$ cat config.mk
export PLATFORM = ihp-sg13g2
export DESIGN_NAME = control_sequencer
export DESIGN_NICKNAME = d
export VERILOG_FILES = /design/src/rtl/control_sequencer.sv
export SDC_FILE = /design/constraint.sdc
export NUM_CORES = 1
export LEC_CHECK = 0
export BUFFER_PORTS_ARGS = -buffer_cell sg13g2_buf_2
export CAP_MARGIN = 15
export CORE_MARGIN = 35
export CORE_UTILIZATION = 43
export DETAILED_ROUTE_END_ITERATION = 12
export GPL_ROUTABILITY_DRIVEN = 0
export PLACE_DENSITY = 0.86
export SETUP_SLACK_MARGIN = 0.15
export SYNTH_ARGS = -nofsm -noshare
export SYNTH_HDL_FRONTEND = slang
export SYNTH_SLANG_ARGS = --single-unit
$ cat constraint.sdc
create_clock -name clock -period 1.49 [get_ports clock]
set_clock_uncertainty 0.2 [all_clocks]
set_input_delay 0.2235 -clock clock [delete_from_list [all_inputs] [get_ports clock]]
set_output_delay 0.2235 -clock clock [all_outputs]
set_load 0.03 [all_outputs]
$ cat src/rtl/control_sequencer.sv
// Instruction register and FETCH/EXEC sequencer of the multicycle control unit.
// Holds I, state and status; gates the decoder control word onto the datapath.
module control_sequencer #(
   parameter int unsigned MAX_EXEC = 4,
   parameter int unsigned CNT_W    = 32
) (
   input  logic             clock,
   input  logic             reset,
   input  logic [31:0]      instr_data,
   input  logic             instr_valid,
   output logic             instr_req,
   input  logic [32:0]      cw_in,
   input  logic [4:0]       alu_status,
   output logic [31:0]      I,
   output logic [1:0]       state,
   output logic [4:0]       status,
   output logic [32:0]      cw_out,
   output logic [CNT_W-1:0] retired,
   output logic             fault
);

   localparam int unsigned IW   = 32;
   localparam int unsigned CW_W = 33;
   localparam int unsigned SF_W = 5;
   localparam int unsigned ST_W = 2;

   localparam logic [1:0] PH_IDLE  = 2'd0;
   localparam logic [1:0] PH_FETCH = 2'd1;
   localparam logic [1:0] PH_EXEC  = 2'd2;

   // Inert word: no ALU/bus drive, register selects parked at 31, no writes, PC held.
   localparam logic [CW_W-1:0] SAFE_CW = {1'b0, 1'b0, 5'b11111, 1'b0, 5'd31, 5'd31, 5'd31, 10'd0};

   localparam logic [ST_W-1:0] ECNT_LAST = ST_W'(MAX_EXEC - 1);

   logic [1:0]       r_phase,     w_phase_nxt;
   logic [IW-1:0]    r_ir,        w_ir_nxt;
   logic [ST_W-1:0]  r_state,     w_state_nxt;
   logic [ST_W-1:0]  r_ecnt,      w_ecnt_nxt;
   logic [SF_W-1:0]  r_status,    w_status_nxt;
   logic [CNT_W-1:0] r_retired,   w_retired_nxt;
   logic             r_fault,     w_fault_nxt;
   logic             r_instr_req, w_instr_req_nxt;

   // State register
   always_ff @(posedge clock or negedge reset) begin
      if (!reset) begin
         r_phase     <= PH_IDLE;
         r_ir        <= '0;
         r_state     <= '0;
         r_ecnt      <= '0;
         r_status    <= '0;
         r_retired   <= '0;
         r_fault     <= 1'b0;
         r_instr_req <= 1'b0;
      end else begin
         r_phase     <= w_phase_nxt;
         r_ir        <= w_ir_nxt;
         r_state     <= w_state_nxt;
         r_ecnt      <= w_ecnt_nxt;
         r_status    <= w_status_nxt;
         r_retired   <= w_retired_nxt;
         r_fault     <= w_fault_nxt;
         r_instr_req <= w_instr_req_nxt;
      end
   end

   // Next-state logic
   always_comb begin
      w_phase_nxt   = r_phase;
      w_ir_nxt      = r_ir;
      w_state_nxt   = r_state;
      w_ecnt_nxt    = r_ecnt;
      w_status_nxt  = r_status;
      w_retired_nxt = r_retired;
      w_fault_nxt   = r_fault;

      case (r_phase)
         PH_IDLE: begin
            w_phase_nxt = PH_FETCH;
         end
         PH_FETCH: begin
            if (instr_valid) begin
               w_ir_nxt    = instr_data;
               w_state_nxt = '0;
               w_ecnt_nxt  = '0;
               w_phase_nxt = PH_EXEC;
            end
         end
         PH_EXEC: begin
            if (cw_in[2]) begin
               w_status_nxt = alu_status;
            end
            if (cw_in[1:0] == 2'b00) begin
               w_phase_nxt   = PH_FETCH;
               w_state_nxt   = '0;
               w_retired_nxt = r_retired + CNT_W'(1);
            end else if (r_ecnt == ECNT_LAST) begin
               // Runaway instruction: abandon it without counting it as retired.
               w_phase_nxt = PH_FETCH;
               w_state_nxt = '0;
               w_fault_nxt = 1'b1;
            end else begin
               w_state_nxt = cw_in[1:0];
               w_ecnt_nxt  = r_ecnt + ST_W'(1);
            end
         end
         default: begin
            w_phase_nxt = PH_IDLE;
         end
      endcase

      w_instr_req_nxt = (w_phase_nxt == PH_FETCH);
   end

   assign cw_out    = (r_phase == PH_EXEC) ? cw_in : SAFE_CW;
   assign instr_req = r_instr_req;
   assign I         = r_ir;
   assign state     = r_state;
   assign status    = r_status;
   assign retired   = r_retired;
   assign fault     = r_fault;

endmodule

==> results of run 1 <==
## worst min-delay path by stage
| stage | slack, ps | depth (start not counted) | to | from |
|---|---|---|---|---|
| after global placement | 70 | 1 | retired[31] | retired[31] |
| after global routing | 100 | 1 | retired[19] | retired[19] |
| final | 80 | 1 | retired[31] | retired[31] |
| after CTS | 80 | 1 | retired[31] | retired[31] |
| after floorplan | 70 | 2 | r_ecnt[1] | r_ecnt[1] |
| after detailed placement | 80 | 1 | retired[31] | retired[31] |
## state kept, by name, indices dropped and copies added, names as in the netlist
name / count
I: 32
fault: 1
r_ecnt: 2
r_phase: 2
retired: 32
state: 2
status: 5
## stage by stage
step / area [µm²] / hold slack, ps
final: 10000 / 83.8
after global routing: 10000 / 102
after CTS: 9770 / 84.4
after detailed placement: 8000 / 75.3
after global placement: 7990 / 68.3
after floorplan: 6070 / 70.5
## final cells by class
class	instances	area, µm²	share of cell area
clock inverter	4	21.8	0.00217
timing repair buffer	292	3440	0.343
multi-input combinational	179	2330	0.232
inverter	9	50.8	0.00506
clock buffer	27	464	0.0463
sequential	76	3730	0.372
## what timing repair did
action | CTS | global route
hold buffers | 41 | 0
setup endpoints to repair | 50 | 61
setup buffers | 11 | 13
pin swaps | 13 | 9
resized for setup | 84 | 32
hold endpoints to repair | 45 | 0
## layer usage
metal	up-vias	GRT usage
Metal4	4	0.000966
Metal2	1581	0.183
Metal1	1595	-
Metal3	104	0.118
Metal5	-	0
## kinds of logic (layout without fill, tap and decap cells)
kind of cell	Yosys count	count (layout)	share of synthesized area
simple gates	103	103	0.158
flops	76	76	0.619
mux	37	37	0.112
xor+xnor	32	32	0.0772
buf+inv	20	332	0.0229
compound gates	7	7	0.0112
## power by group
group          switching (mW)  internal [mW]  total (mW)
Sequential              0.260           3.62        3.88
Clock                   0.544          0.891        1.44
Combinational            1.58           1.38        2.96
Total                    2.39           5.89        8.28
## synth_stat cells, drive strengths merged
cell type	count
a21o	1
nand2b	23
mux2	37
inv	9
nor3	8
nand3b	3
buf	11
dfrbpq	76
or2	2
a21oi	2
nor4	4
and3	1
xor2	17
nor2	11
nor2b	2
o21ai	4
nand4	1
nand2	18
and2	16
or4	2
xnor2	15
nand3	12
## worst max-delay path: cells and delay by family (launching register included)
kind / cells / cell delay [ps]
buffers and inverters: 4 / 380
and+or+nand+nor: 2 / 270
DFF: 1 / 180
==> key figures, run 1 <==
Die
  – Top-Level Pins: between 150 and 200
  – Initial core utilization: 0.449
  – Die Y-Extent: around 190 µm
  – Die ar.: roughly 35,000 µm²
  – Placement row count: 30
  – # Taps: 0
  – Core ar.: 13,400 µm²
  – Die X: about 190 µm

GRT
  – Vias in the first global route: 3,290
  – Largest net degree at the start of global routing: 17
  – Remaining Overflow, GRT: 0
  – Global-route wire length before repair: ~28 mm
  – Initial antenna violation count: 0
  – GRT Resource Usage Total: 0.0739

Routing
  – Initial DRC count: ~180
  – Wl on Metal2: 11.4 mm
  – Detailed Route WL: 21.4 mm
  – Routed wl Metal4: 556 µm
  – Highest metal used: Metal5
  – Antenna Violating Nets Remaining: 0
  – Residual DRC count: 0
  – Drt wl/cell: 36.5 µm
  – Pre-Repair DR Iteration Count: 4
  – Via/cell ratio: 5.59
  – Routed wl Metal3: ~9.4 mm
  – Routed vias: 3,284

Yosys
  – Post-synth cell types: 25
  – Post-synthesis cell area: 6020 µm²
  – Synth Warn #: 1
  – Top cells by area, synth: dfrbpq_1, mux2_1, xor2_1
  – Sequential area share after synthesis: 0.619
  – Post-synth net total: 348
  – Share of the synthesized area in the top cell type: 0.619
  – Synthesized instance count: 275
  – Average cell area after synthesis: roughly 22 µm²
  – Count of state elements after synthesis: 76
  – Area leader, netlist: dfrbpq_1

STA
  – Fin crit share: 1.06
  – Final setup violation count: 36
  – Headroom to the max-slew limit: 0.887
  – Final slew viol count: 0
  – Min cycle time layout: 1580 ps
  – RSZ-0062 raised after global routing: true
  – Setup ws final: -93.3 ps
  – Total Neg Setup Slack: -1630 ps
  – Final Hold Fails: 0
  – Achievable Freq: 632 MHz
  – Worst Tran Pin Value: 283 ps
  – Pins over their fanout limit: 1

Critical path
  – R2R Setup Slk: -80 ps
  – R2r endpoint: retired[1]
  – Critical Path RT: 1070 ps
  – Crit path from: r_phase[1]
  – Critical Path Sink: cw_out[25]
  – CP max FO: 7
  – WP data arrival: around 1200 ps
  – Crit-path cells: buf_2 -> nor2b_2 -> buf_8 -> buf_1 -> and2_1 -> buf_8
  – Worst Reg-to-Reg Cells: 14
  – CP max-delay cell: dfrbpq_1
  – Setup Crit Path Kind: reg2out
  – Worst r2r src: r_phase[1]
  – Worst path most repeated cell: buf_8
  – Type of destination of the critical path: primary output
  – Largest stage delay, worst path: 180 ps
  – Critical Path Source Type: flip-flop

Final layout
  – ANT cells: 0
  – Layout Utilization: 0.750
  – Fraction of layout cells with a size suffix above 1: 0.463
  – Commonest cells after routing, fill and taps aside: buf_2, dfrbpq_1, buf_1
  – Most common cell after layout, fill and taps aside: buf_2
  – Final std cells w/o fill: 587
  – Fillers: approximately 500
  – Final net count: ~650
  – P&R area growth vs syn: 66.9%

Status
  – Violated checks: max-fanout violations, negative setup slack
  – Status: finished with violations

Clocking
  – Skew-Pair Late Insertion Delay: ~330 ps
  – CTS tree: done
  – H-tree Lvls: 4
  – CTS Buffer Depth: 2
  – CTS sink cnt: 76
  – Clk pin slew, worst setup/hold paths: 30 ps
  – CTS Buf Count: 17
  – Clock root cell: buf_4

Flow run
  – Max_cap viols: 0

Power and ir drop
  – Worst vdd ir: 9.77 mV
  – Leak Pwr: between 300 and 400 nW
  – Power Total: 8.28 mW
  – Pwr/cell area: approximately 800 nW/µm²

Placement
  – Placed Cells: 491
  – Port Buf Inserts: 178
  – Post-DP HPWL: 14.8 mm
  – Post-Place Setup Slack: -52.3 ps

Min path
  – Worst Hold Class: reg2reg
Power figures use the tool's default switching activity.
==> run 2: changes to the inputs <==
--- a/config.mk
+++ b/config.mk
@@ -5,14 +5,16 @@
 export SDC_FILE = /design/constraint.sdc
 export NUM_CORES = 1
 export LEC_CHECK = 0
+export ABC_AREA = 1
 export BUFFER_PORTS_ARGS = -buffer_cell sg13g2_buf_2
 export CAP_MARGIN = 15
 export CORE_MARGIN = 35
-export CORE_UTILIZATION = 43
+export CORE_UTILIZATION = 42
 export DETAILED_ROUTE_END_ITERATION = 12
 export GPL_ROUTABILITY_DRIVEN = 0
-export PLACE_DENSITY = 0.86
+export PLACE_DENSITY = 0.85
 export SETUP_SLACK_MARGIN = 0.15
+export SKIP_CTS_REPAIR_TIMING = 1
 export SYNTH_ARGS = -nofsm -noshare
 export SYNTH_HDL_FRONTEND = slang
 export SYNTH_SLANG_ARGS = --single-unit
==> run 2 against run 1 <==
The run still ends with max-fanout violations, negative setup slack unresolved; synthesized cell count down 1.1%; sequential share of layout area up 0.49 points; count of clock-buffer cells in the layout up 1; maximum frequency down 17%; wire length down 6.8%; cell area down 1.5%; global-route usage down 0.92 points; utilization down 0.81 points; via count down 2.5%; worst hold slack worse by 17 ps; critical endpoint is now retired[24].
==> key figures, run 2 <==
Clocking
  – CTS tree: done
  – CTS Buf Count: 17 (unchanged)
  – Clock root cell: buf_4
  – CTS Buffer Depth: 2 (unchanged)
  – Skew-Pair Late Insertion Delay: 330 ps (about the same)
  – H-tree Lvls: 4 (unchanged)
  – CTS sink cnt: 76 (unchanged)
  – Clk pin slew, worst setup/hold paths: 30 ps (about the same)

Status
  – Violated checks: max-fanout violations, negative setup slack
  – Status: finished with violations

Routing
  – Routed vias: 3,203 (-2.5%)
  – Via/cell ratio: 5.18 (-7.4%)
  – Wl on Metal2: 12.4 mm (+8.4%)
  – Antenna Violating Nets Remaining: 0 (unchanged)
  – Residual DRC count: 0 (unchanged)
  – Drt wl/cell: 32.3 µm (-11%)
  – Pre-Repair DR Iteration Count: 4 (unchanged)
  – Initial DRC count: 130 (-27%)
  – Detailed Route WL: 20.0 mm (-6.8%)
  – Routed wl Metal4: 371 µm (-33%)
  – Routed wl Metal3: 7.19 mm (-23%)

Power and ir drop
  – Sw Share: 0.281 (-0.00689)
  – Pwr/cell area: 801 nW/µm² (-2.9%)
  – Leak Pwr: 316 nW (-1.1%)
  – Clock power frac: 0.185 (+0.012)
  – Worst vdd ir: 16.6 mV (+70%)
  – Seq pwr share: 0.478 (+0.009)
  – Power Total: 7.92 mW (-4.3%)
  – Gate power share: 0.337 (-0.020)
  – Switching power: 2.23 mW (-6.6%)
  – P_int: 5.69 mW (-3.4%)

Final layout
  – Area of all placed cells without fillers: 9890 µm² (-1.5%)
  – Final net count: 678 (+4.6%)
  – Final std cells w/o fill: 618 (+5.3%)
  – Fraction of layout cells with a size suffix above 1: 0.421 (-0.0427)
  – Fillers: 531 (+5.4%)
  – P&R area growth vs syn: 69.2%
  – Commonest cells after routing, fill and taps aside: buf_2, buf_1, dfrbpq_1
  – ANT cells: 0 (unchanged)
  – Most common cell after layout, fill and taps aside: buf_2

GRT
  – Largest net degree at the start of global routing: 17 (unchanged)
  – Initial antenna violation count: 0 (unchanged)
  – Vias in the first global route: 2,967 (-9.8%)
  – GRT Resource Usage Total: 0.0647 (-0.00923)
  – Remaining Overflow, GRT: 0 (unchanged)
  – Global-route wire length before repair: 24.5 mm (-13%)

STA
  – Achievable Freq: 526 MHz (-17%)
  – Final slew viol count: 0 (unchanged)
  – Min cycle time layout: 1900 ps (+318 ps)
  – Headroom to the max-slew limit: 0.906 (+0.0189)
  – Total Neg Setup Slack: -5180 ps (-3560 ps)
  – Fin crit share: 1.28 (+0.213)
  – Pins over their fanout limit: 1 (unchanged)
  – RSZ-0062 raised after global routing: true
  – Final Hold Fails: 0 (unchanged)
  – Worst Tran Pin Value: 236 ps (-47.5 ps)
  – Final setup violation count: 51 (+42%)
  – Setup ws final: -411 ps (-318 ps)

Critical path
  – Type of destination of the critical path: flip-flop
  – Critical Path Source Type: flip-flop
  – R2R Setup Slk: -410 ps (-330 ps)
  – CP max FO: 4 (-3)
  – Setup Crit Path Kind: reg2reg
  – WP data arrival: 1920 ps (+760 ps)
  – Critical Path RT: 1510 ps (+440 ps)

Yosys
  – Post-synthesis cell area: 5850 µm² (-2.8%)
  – Post-synth top flop: dfrbpq_1
  – Top-count cell post-synth: dfrbpq_1
  – Average cell area after synthesis: 21.5 µm² (-1.8%)
  – Count of state elements after synthesis: 76 (unchanged)
  – Post-synth cell types: 20 (-20%)
  – Post-synth net total: 345 (-0.86%)
  – Synthesized instance count: 272 (-1.1%)
  – Area leader, netlist: dfrbpq_1
  – Top cells by area, synth: dfrbpq_1, mux2_1, nand2b_1
  – Share of the synthesized area in the top cell type: 0.637 (+0.0181)
  – Sequential area share after synthesis: 0.637 (+0.0181)
  – Synth Warn #: 1 (unchanged)
  – Commonest cells in the netlist: dfrbpq_1, mux2_1, nand2_1

Die
  – Placement row count: 30 (unchanged)
  – # Taps: 0 (unchanged)
  – Die ar.: 35,300 µm² (-0.32%)
  – Initial core utilization: 0.438 (-0.0110)
  – Top-Level Pins: 179 (unchanged)
  – Core ar.: 13,300 µm² (-0.41%)
  – Die X: 188 µm (-0.16%)
  – Die Y-Extent: 188 µm (-0.16%)

Flow run
  – Max_cap viols: 0 (unchanged)

Placement
  – Post-DP HPWL: 14.9 mm (+0.91%)
  – Placed Cells: 523 (+6.5%)
  – Placed Area: 8010 µm² (+0.11%)
  – Port Buf Inserts: 178 (unchanged)

Min path
  – Worst Hold Class: in2reg
-- run 2: changes by cell type after synthesis, sizes merged, moves of 5 or more --
cell   before  now
nor2b       2   21
and2       16    0
inv         9   22
nand3      12    1
a21oi       2   10
xor2       17   10
nand4       1    7
nand2      18   23
-- run 2: metal layers --
metal / share of wire / up-vias / global-route usage
Metal2: 0.62 / 1494 / 0.173
Metal5: 0 / - / 0
Metal3: 0.36 / 69 / 0.0939
Metal4: 0.019 / 0 / 0.000121
Metal1: - / 1640 / -
-- run 2: metrics by stage --
stage	setup WS (ps)	hold slack, ps	util
4_1_cts	-355	-142	0.638
2_1_floorplan	-578	81.0	-
3_3_place_gp	-343	70.5	0.601
3_5_place_dp	-492	78.1	0.601
6_report	-411	66.8	0.742
5_1_grt	-518	54.0	0.742
-- run 2: worst max-delay path, cell delays in order, from the launching register on --
cell and delay (ps):
dfrbpq_2 190, inv_2 30, nand2_2 60, nor2_2 100
nand4_1 160, nor3_2 130, nand4_1 190, nor3_2 130
nand4_1 180, nor3_2 170, nand3_1 130, nand2_1 60
nand2_1 50
-- run 2: worst paths after layout --
kind	startpoint	end	depth (start not counted)
max	r_phase[0]	retired[24]	12
min	cw_in[2]	status[2]	4
max reg2reg	r_phase[0]	retired[24]	12
min reg2reg	retired[31]	retired[31]	1
max in group asynchronous	reset	r_phase[1]	4
min in group asynchronous	reset	retired[21]	2
-- run 2: area by class of cell --
type | count | area (µm²) | area share
flip-flops and latches | 76 | 3730 | 0.377
repair buffers | 321 | 3460 | 0.350
multi-input cells | 167 | 2070 | 0.209
clock buffers | 28 | 472 | 0.0477
inverters | 22 | 138 | 0.0139
clock inverters | 4 | 21.8 | 0.00220
-- run 2: kinds of logic after synthesis --
family / count (synthesis) / share of synthesized area
AOI/OAI and AO/OA: 16 / 0.0248
xor gates and xnor gates: 22 / 0.0546
and+or+nand+nor: 92 / 0.139
DFF: 76 / 0.637
muxes: 37 / 0.115
buffers and inverters: 29 / 0.0295
-- run 2: power groups by stage --
stage	sequential (mW)	combinational [mW]	clock, mW
after floorplan	4.31	0.764	0
after global placement	3.78	2.22	0
after detailed placement	3.80	2.26	0
after CTS	3.78	2.27	1.49
after global routing	3.82	2.82	1.58
final	3.78	2.67	1.47
==> run 3: changes to the inputs <==
--- a/config.mk
+++ b/config.mk
@@ -8,11 +8,11 @@
 export ABC_AREA = 1
 export BUFFER_PORTS_ARGS = -buffer_cell sg13g2_buf_2
 export CAP_MARGIN = 15
-export CORE_MARGIN = 35
-export CORE_UTILIZATION = 42
+export CORE_MARGIN = 25
+export CORE_UTILIZATION = 30
 export DETAILED_ROUTE_END_ITERATION = 12
 export GPL_ROUTABILITY_DRIVEN = 0
-export PLACE_DENSITY = 0.85
+export PLACE_DENSITY = 0.66
 export SETUP_SLACK_MARGIN = 0.15
 export SKIP_CTS_REPAIR_TIMING = 1
 export SYNTH_ARGS = -nofsm -noshare
==> run 3 against run 2 <==
The run still ends with max-fanout violations, negative setup slack unresolved; non-clock buffer count decreased by 13; sequential share of layout area increased by 0.54 points; die area increased by 1.7%; maximum frequency increased by 5.5%; critical path type unchanged; largest power group unchanged.
==> key figures, run 3 (synthesis gave the netlist of run 2 again) <==
Status
  – Status: finished with violations
  – Violated checks: max-fanout violations, negative setup slack

Die
  – Die Y-Extent: 190 µm (+0.86%)
  – Initial core utilization: 0.310 (-0.129)
  – Placement row count: 36 (+20%)
  – Core ar.: 18,900 µm² (+42%)
  – Die X: 190 µm (+0.86%)
  – Die ar.: 35,900 µm² (+1.7%)
  – Top-Level Pins: 179 (unchanged)
  – # Taps: 0 (unchanged)

STA
  – Min cycle time layout: 1800 ps (-98.5 ps)
  – Final Hold Fails: 0 (unchanged)
  – Setup ws final: -313 ps (+98.5 ps)
  – Headroom to the max-slew limit: 0.907 (about the same)
  – Pins over their fanout limit: 1 (unchanged)
  – Worst Tran Pin Value: 234 ps (-2.09 ps)
  – Fin crit share: 1.21 (-0.0661)
  – Final slew viol count: 0 (unchanged)
  – Final setup violation count: 35 (-31%)
  – RSZ-0062 raised after global routing: true
  – Achievable Freq: 555 MHz (+5.5%)

Power and ir drop
  – Sw Share: 0.259 (-0.0224)
  – Pwr/cell area: 866 nW/µm² (+8.2%)
  – Gate power share: 0.272 (-0.065)
  – Seq pwr share: 0.447 (-0.031)
  – Switching power: 2.19 mW (-1.8%)
  – Leak Pwr: 656 nW (+110%)
  – Worst vdd ir: 7.90 mV (-52%)
  – P_int: 6.26 mW (+10%)
  – Clock power frac: 0.281 (+0.096)

Final layout
  – Fillers: 1,043 (+96%)
  – Fraction of layout cells with a size suffix above 1: 0.409 (-0.0118)
  – Commonest cells after routing, fill and taps aside: buf_2, buf_1, dfrbpq_1
  – Area of the multi-input gates: 2020 µm² (-2.5%)
  – P&R area growth vs syn: 66.8%
  – ANT cells: 0 (unchanged)
  – FF+latch area: 3730 µm² (unchanged)
  – Final net count: 665 (-1.9%)
  – Area of all placed cells without fillers: 9750 µm² (-1.4%)
  – Most common cell after layout, fill and taps aside: buf_2

Clocking
  – CTS Buffer Depth: 2 (unchanged)
  – H-tree Lvls: 4 (unchanged)
  – Skew-Pair Late Insertion Delay: 290 ps (-40 ps)
  – Clock root cell: buf_8
  – Clk pin slew, worst setup/hold paths: 30 ps (about the same)
  – CTS tree: done
  – CTS Buf Count: 17 (unchanged)
  – CTS sink cnt: 76 (unchanged)

Critical path
  – Setup Crit Path Kind: reg2reg
  – Critical Path Source Type: flip-flop
  – WP data arrival: 1780 ps (-140 ps)
  – Worst Reg-to-Reg Cells: 12 (unchanged)
  – Crit path from: r_phase[0]
  – Worst r2r src: r_phase[0]
  – Critical Path RT: 1470 ps (-40 ps)
  – CP max FO: 4 (unchanged)
  – R2r endpoint: retired[24]
  – R2R Setup Slk: -310 ps (+100 ps)
  – Type of destination of the critical path: flip-flop

Routing
  – Pre-Repair DR Iteration Count: 4 (unchanged)
  – Antenna Violating Nets Remaining: 0 (unchanged)
  – Via/cell ratio: 4.94 (-4.7%)
  – Routed vias: 2,983 (-6.9%)
  – Drt wl/cell: 28.1 µm (-13%)
  – Wl on Metal2: 10.1 mm (-18%)
  – Routed wl Metal3: 6.84 mm (-4.8%)
  – Initial DRC count: 126 (-3.1%)
  – Highest metal used: Metal4
  – Detailed Route WL: 17.0 mm (-15%)
  – Routed wl Metal4: 46 µm (-88%)
  – Residual DRC count: 0 (unchanged)

GRT
  – Global-route wire length before repair: 22.8 mm (-6.9%)
  – Remaining Overflow, GRT: 0 (unchanged)
  – Largest net degree at the start of global routing: 17 (unchanged)
  – Initial antenna violation count: 0 (unchanged)
  – GRT Resource Usage Total: 0.0578 (-0.00687)
  – Vias in the first global route: 3,028 (+2.1%)

Placement
  – Placed Area: 8000 µm² (-0.18%)
  – Post-Place Setup Slack: -492 ps (+0.0350 ps)
  – Port Buf Inserts: 178 (unchanged)
  – Post-DP HPWL: 13.2 mm (-11%)

Min path
  – Worst Hold Class: in2reg
  – Hold depth: 3 (-1)
  – Min-delay src: cw_in[2]
  – WHS Endpoint: status[2]

Flow run
  – Max_cap viols: 0 (unchanged)
[run 3: worst max-delay path: stages (launching register included)]
cell and delay (ps):
dfrbpq_2 180, inv_2 40, nand2_2 50, nor2_2 90, nand4_1 160, nor3_2 120
nand4_1 170, nor3_2 120, nand4_1 170, nor3_2 170, nand3_1 120, nand2_1 60
nand2_1 50
[run 3: per-layer routing]
metal | global-route usage | vias to the layer above
Metal2 | 0.147 | 1378
Metal4 | 0 | 0
Metal1 | - | 1601
Metal5 | 0 | -
Metal3 | 0.0904 | 4
[run 3: power groups by stage]
stage          logic (mW)  clock network (mW)  registers (mW)
2_1_floorplan       0.764                   0            4.31
3_3_place_gp         2.19                   0            3.78
6_report             2.30                2.37            3.78
3_5_place_dp         2.20                   0            3.80
4_1_cts              2.22                2.42            3.78
5_1_grt              2.45                2.50            3.82
[run 3: stage by stage]
stage,setup TNS (ps),utilization,instances,hold slack [ps],power [mW]
floorplan,-4680,-,272,81.0,5.08
global placement,-5010,0.424,520,70.0,5.97
detailed placement,-6020,0.424,520,73.0,6.00
CTS,-6790,0.468,551,-98.4,8.41
global route,-8750,0.517,604,11.1,8.78
finish,-3520,0.517,604,20.5,8.45
[run 3: layout make-up]
type | count | share of cell area
clock buffer | 27 | 0.0843
clock inverter | 4 | 0.00223
inverter | 22 | 0.0145
multi-input combinational | 167 | 0.207
sequential | 76 | 0.382
timing repair buffer | 308 | 0.310
[run 3: how the worst max path moves through the flow]
stage	endpoint
CTS	retired[24]
detailed placement	retired[24]
finish	retired[24]
global placement	retired[24]
floorplan	retired[24]
global route	retired[24]
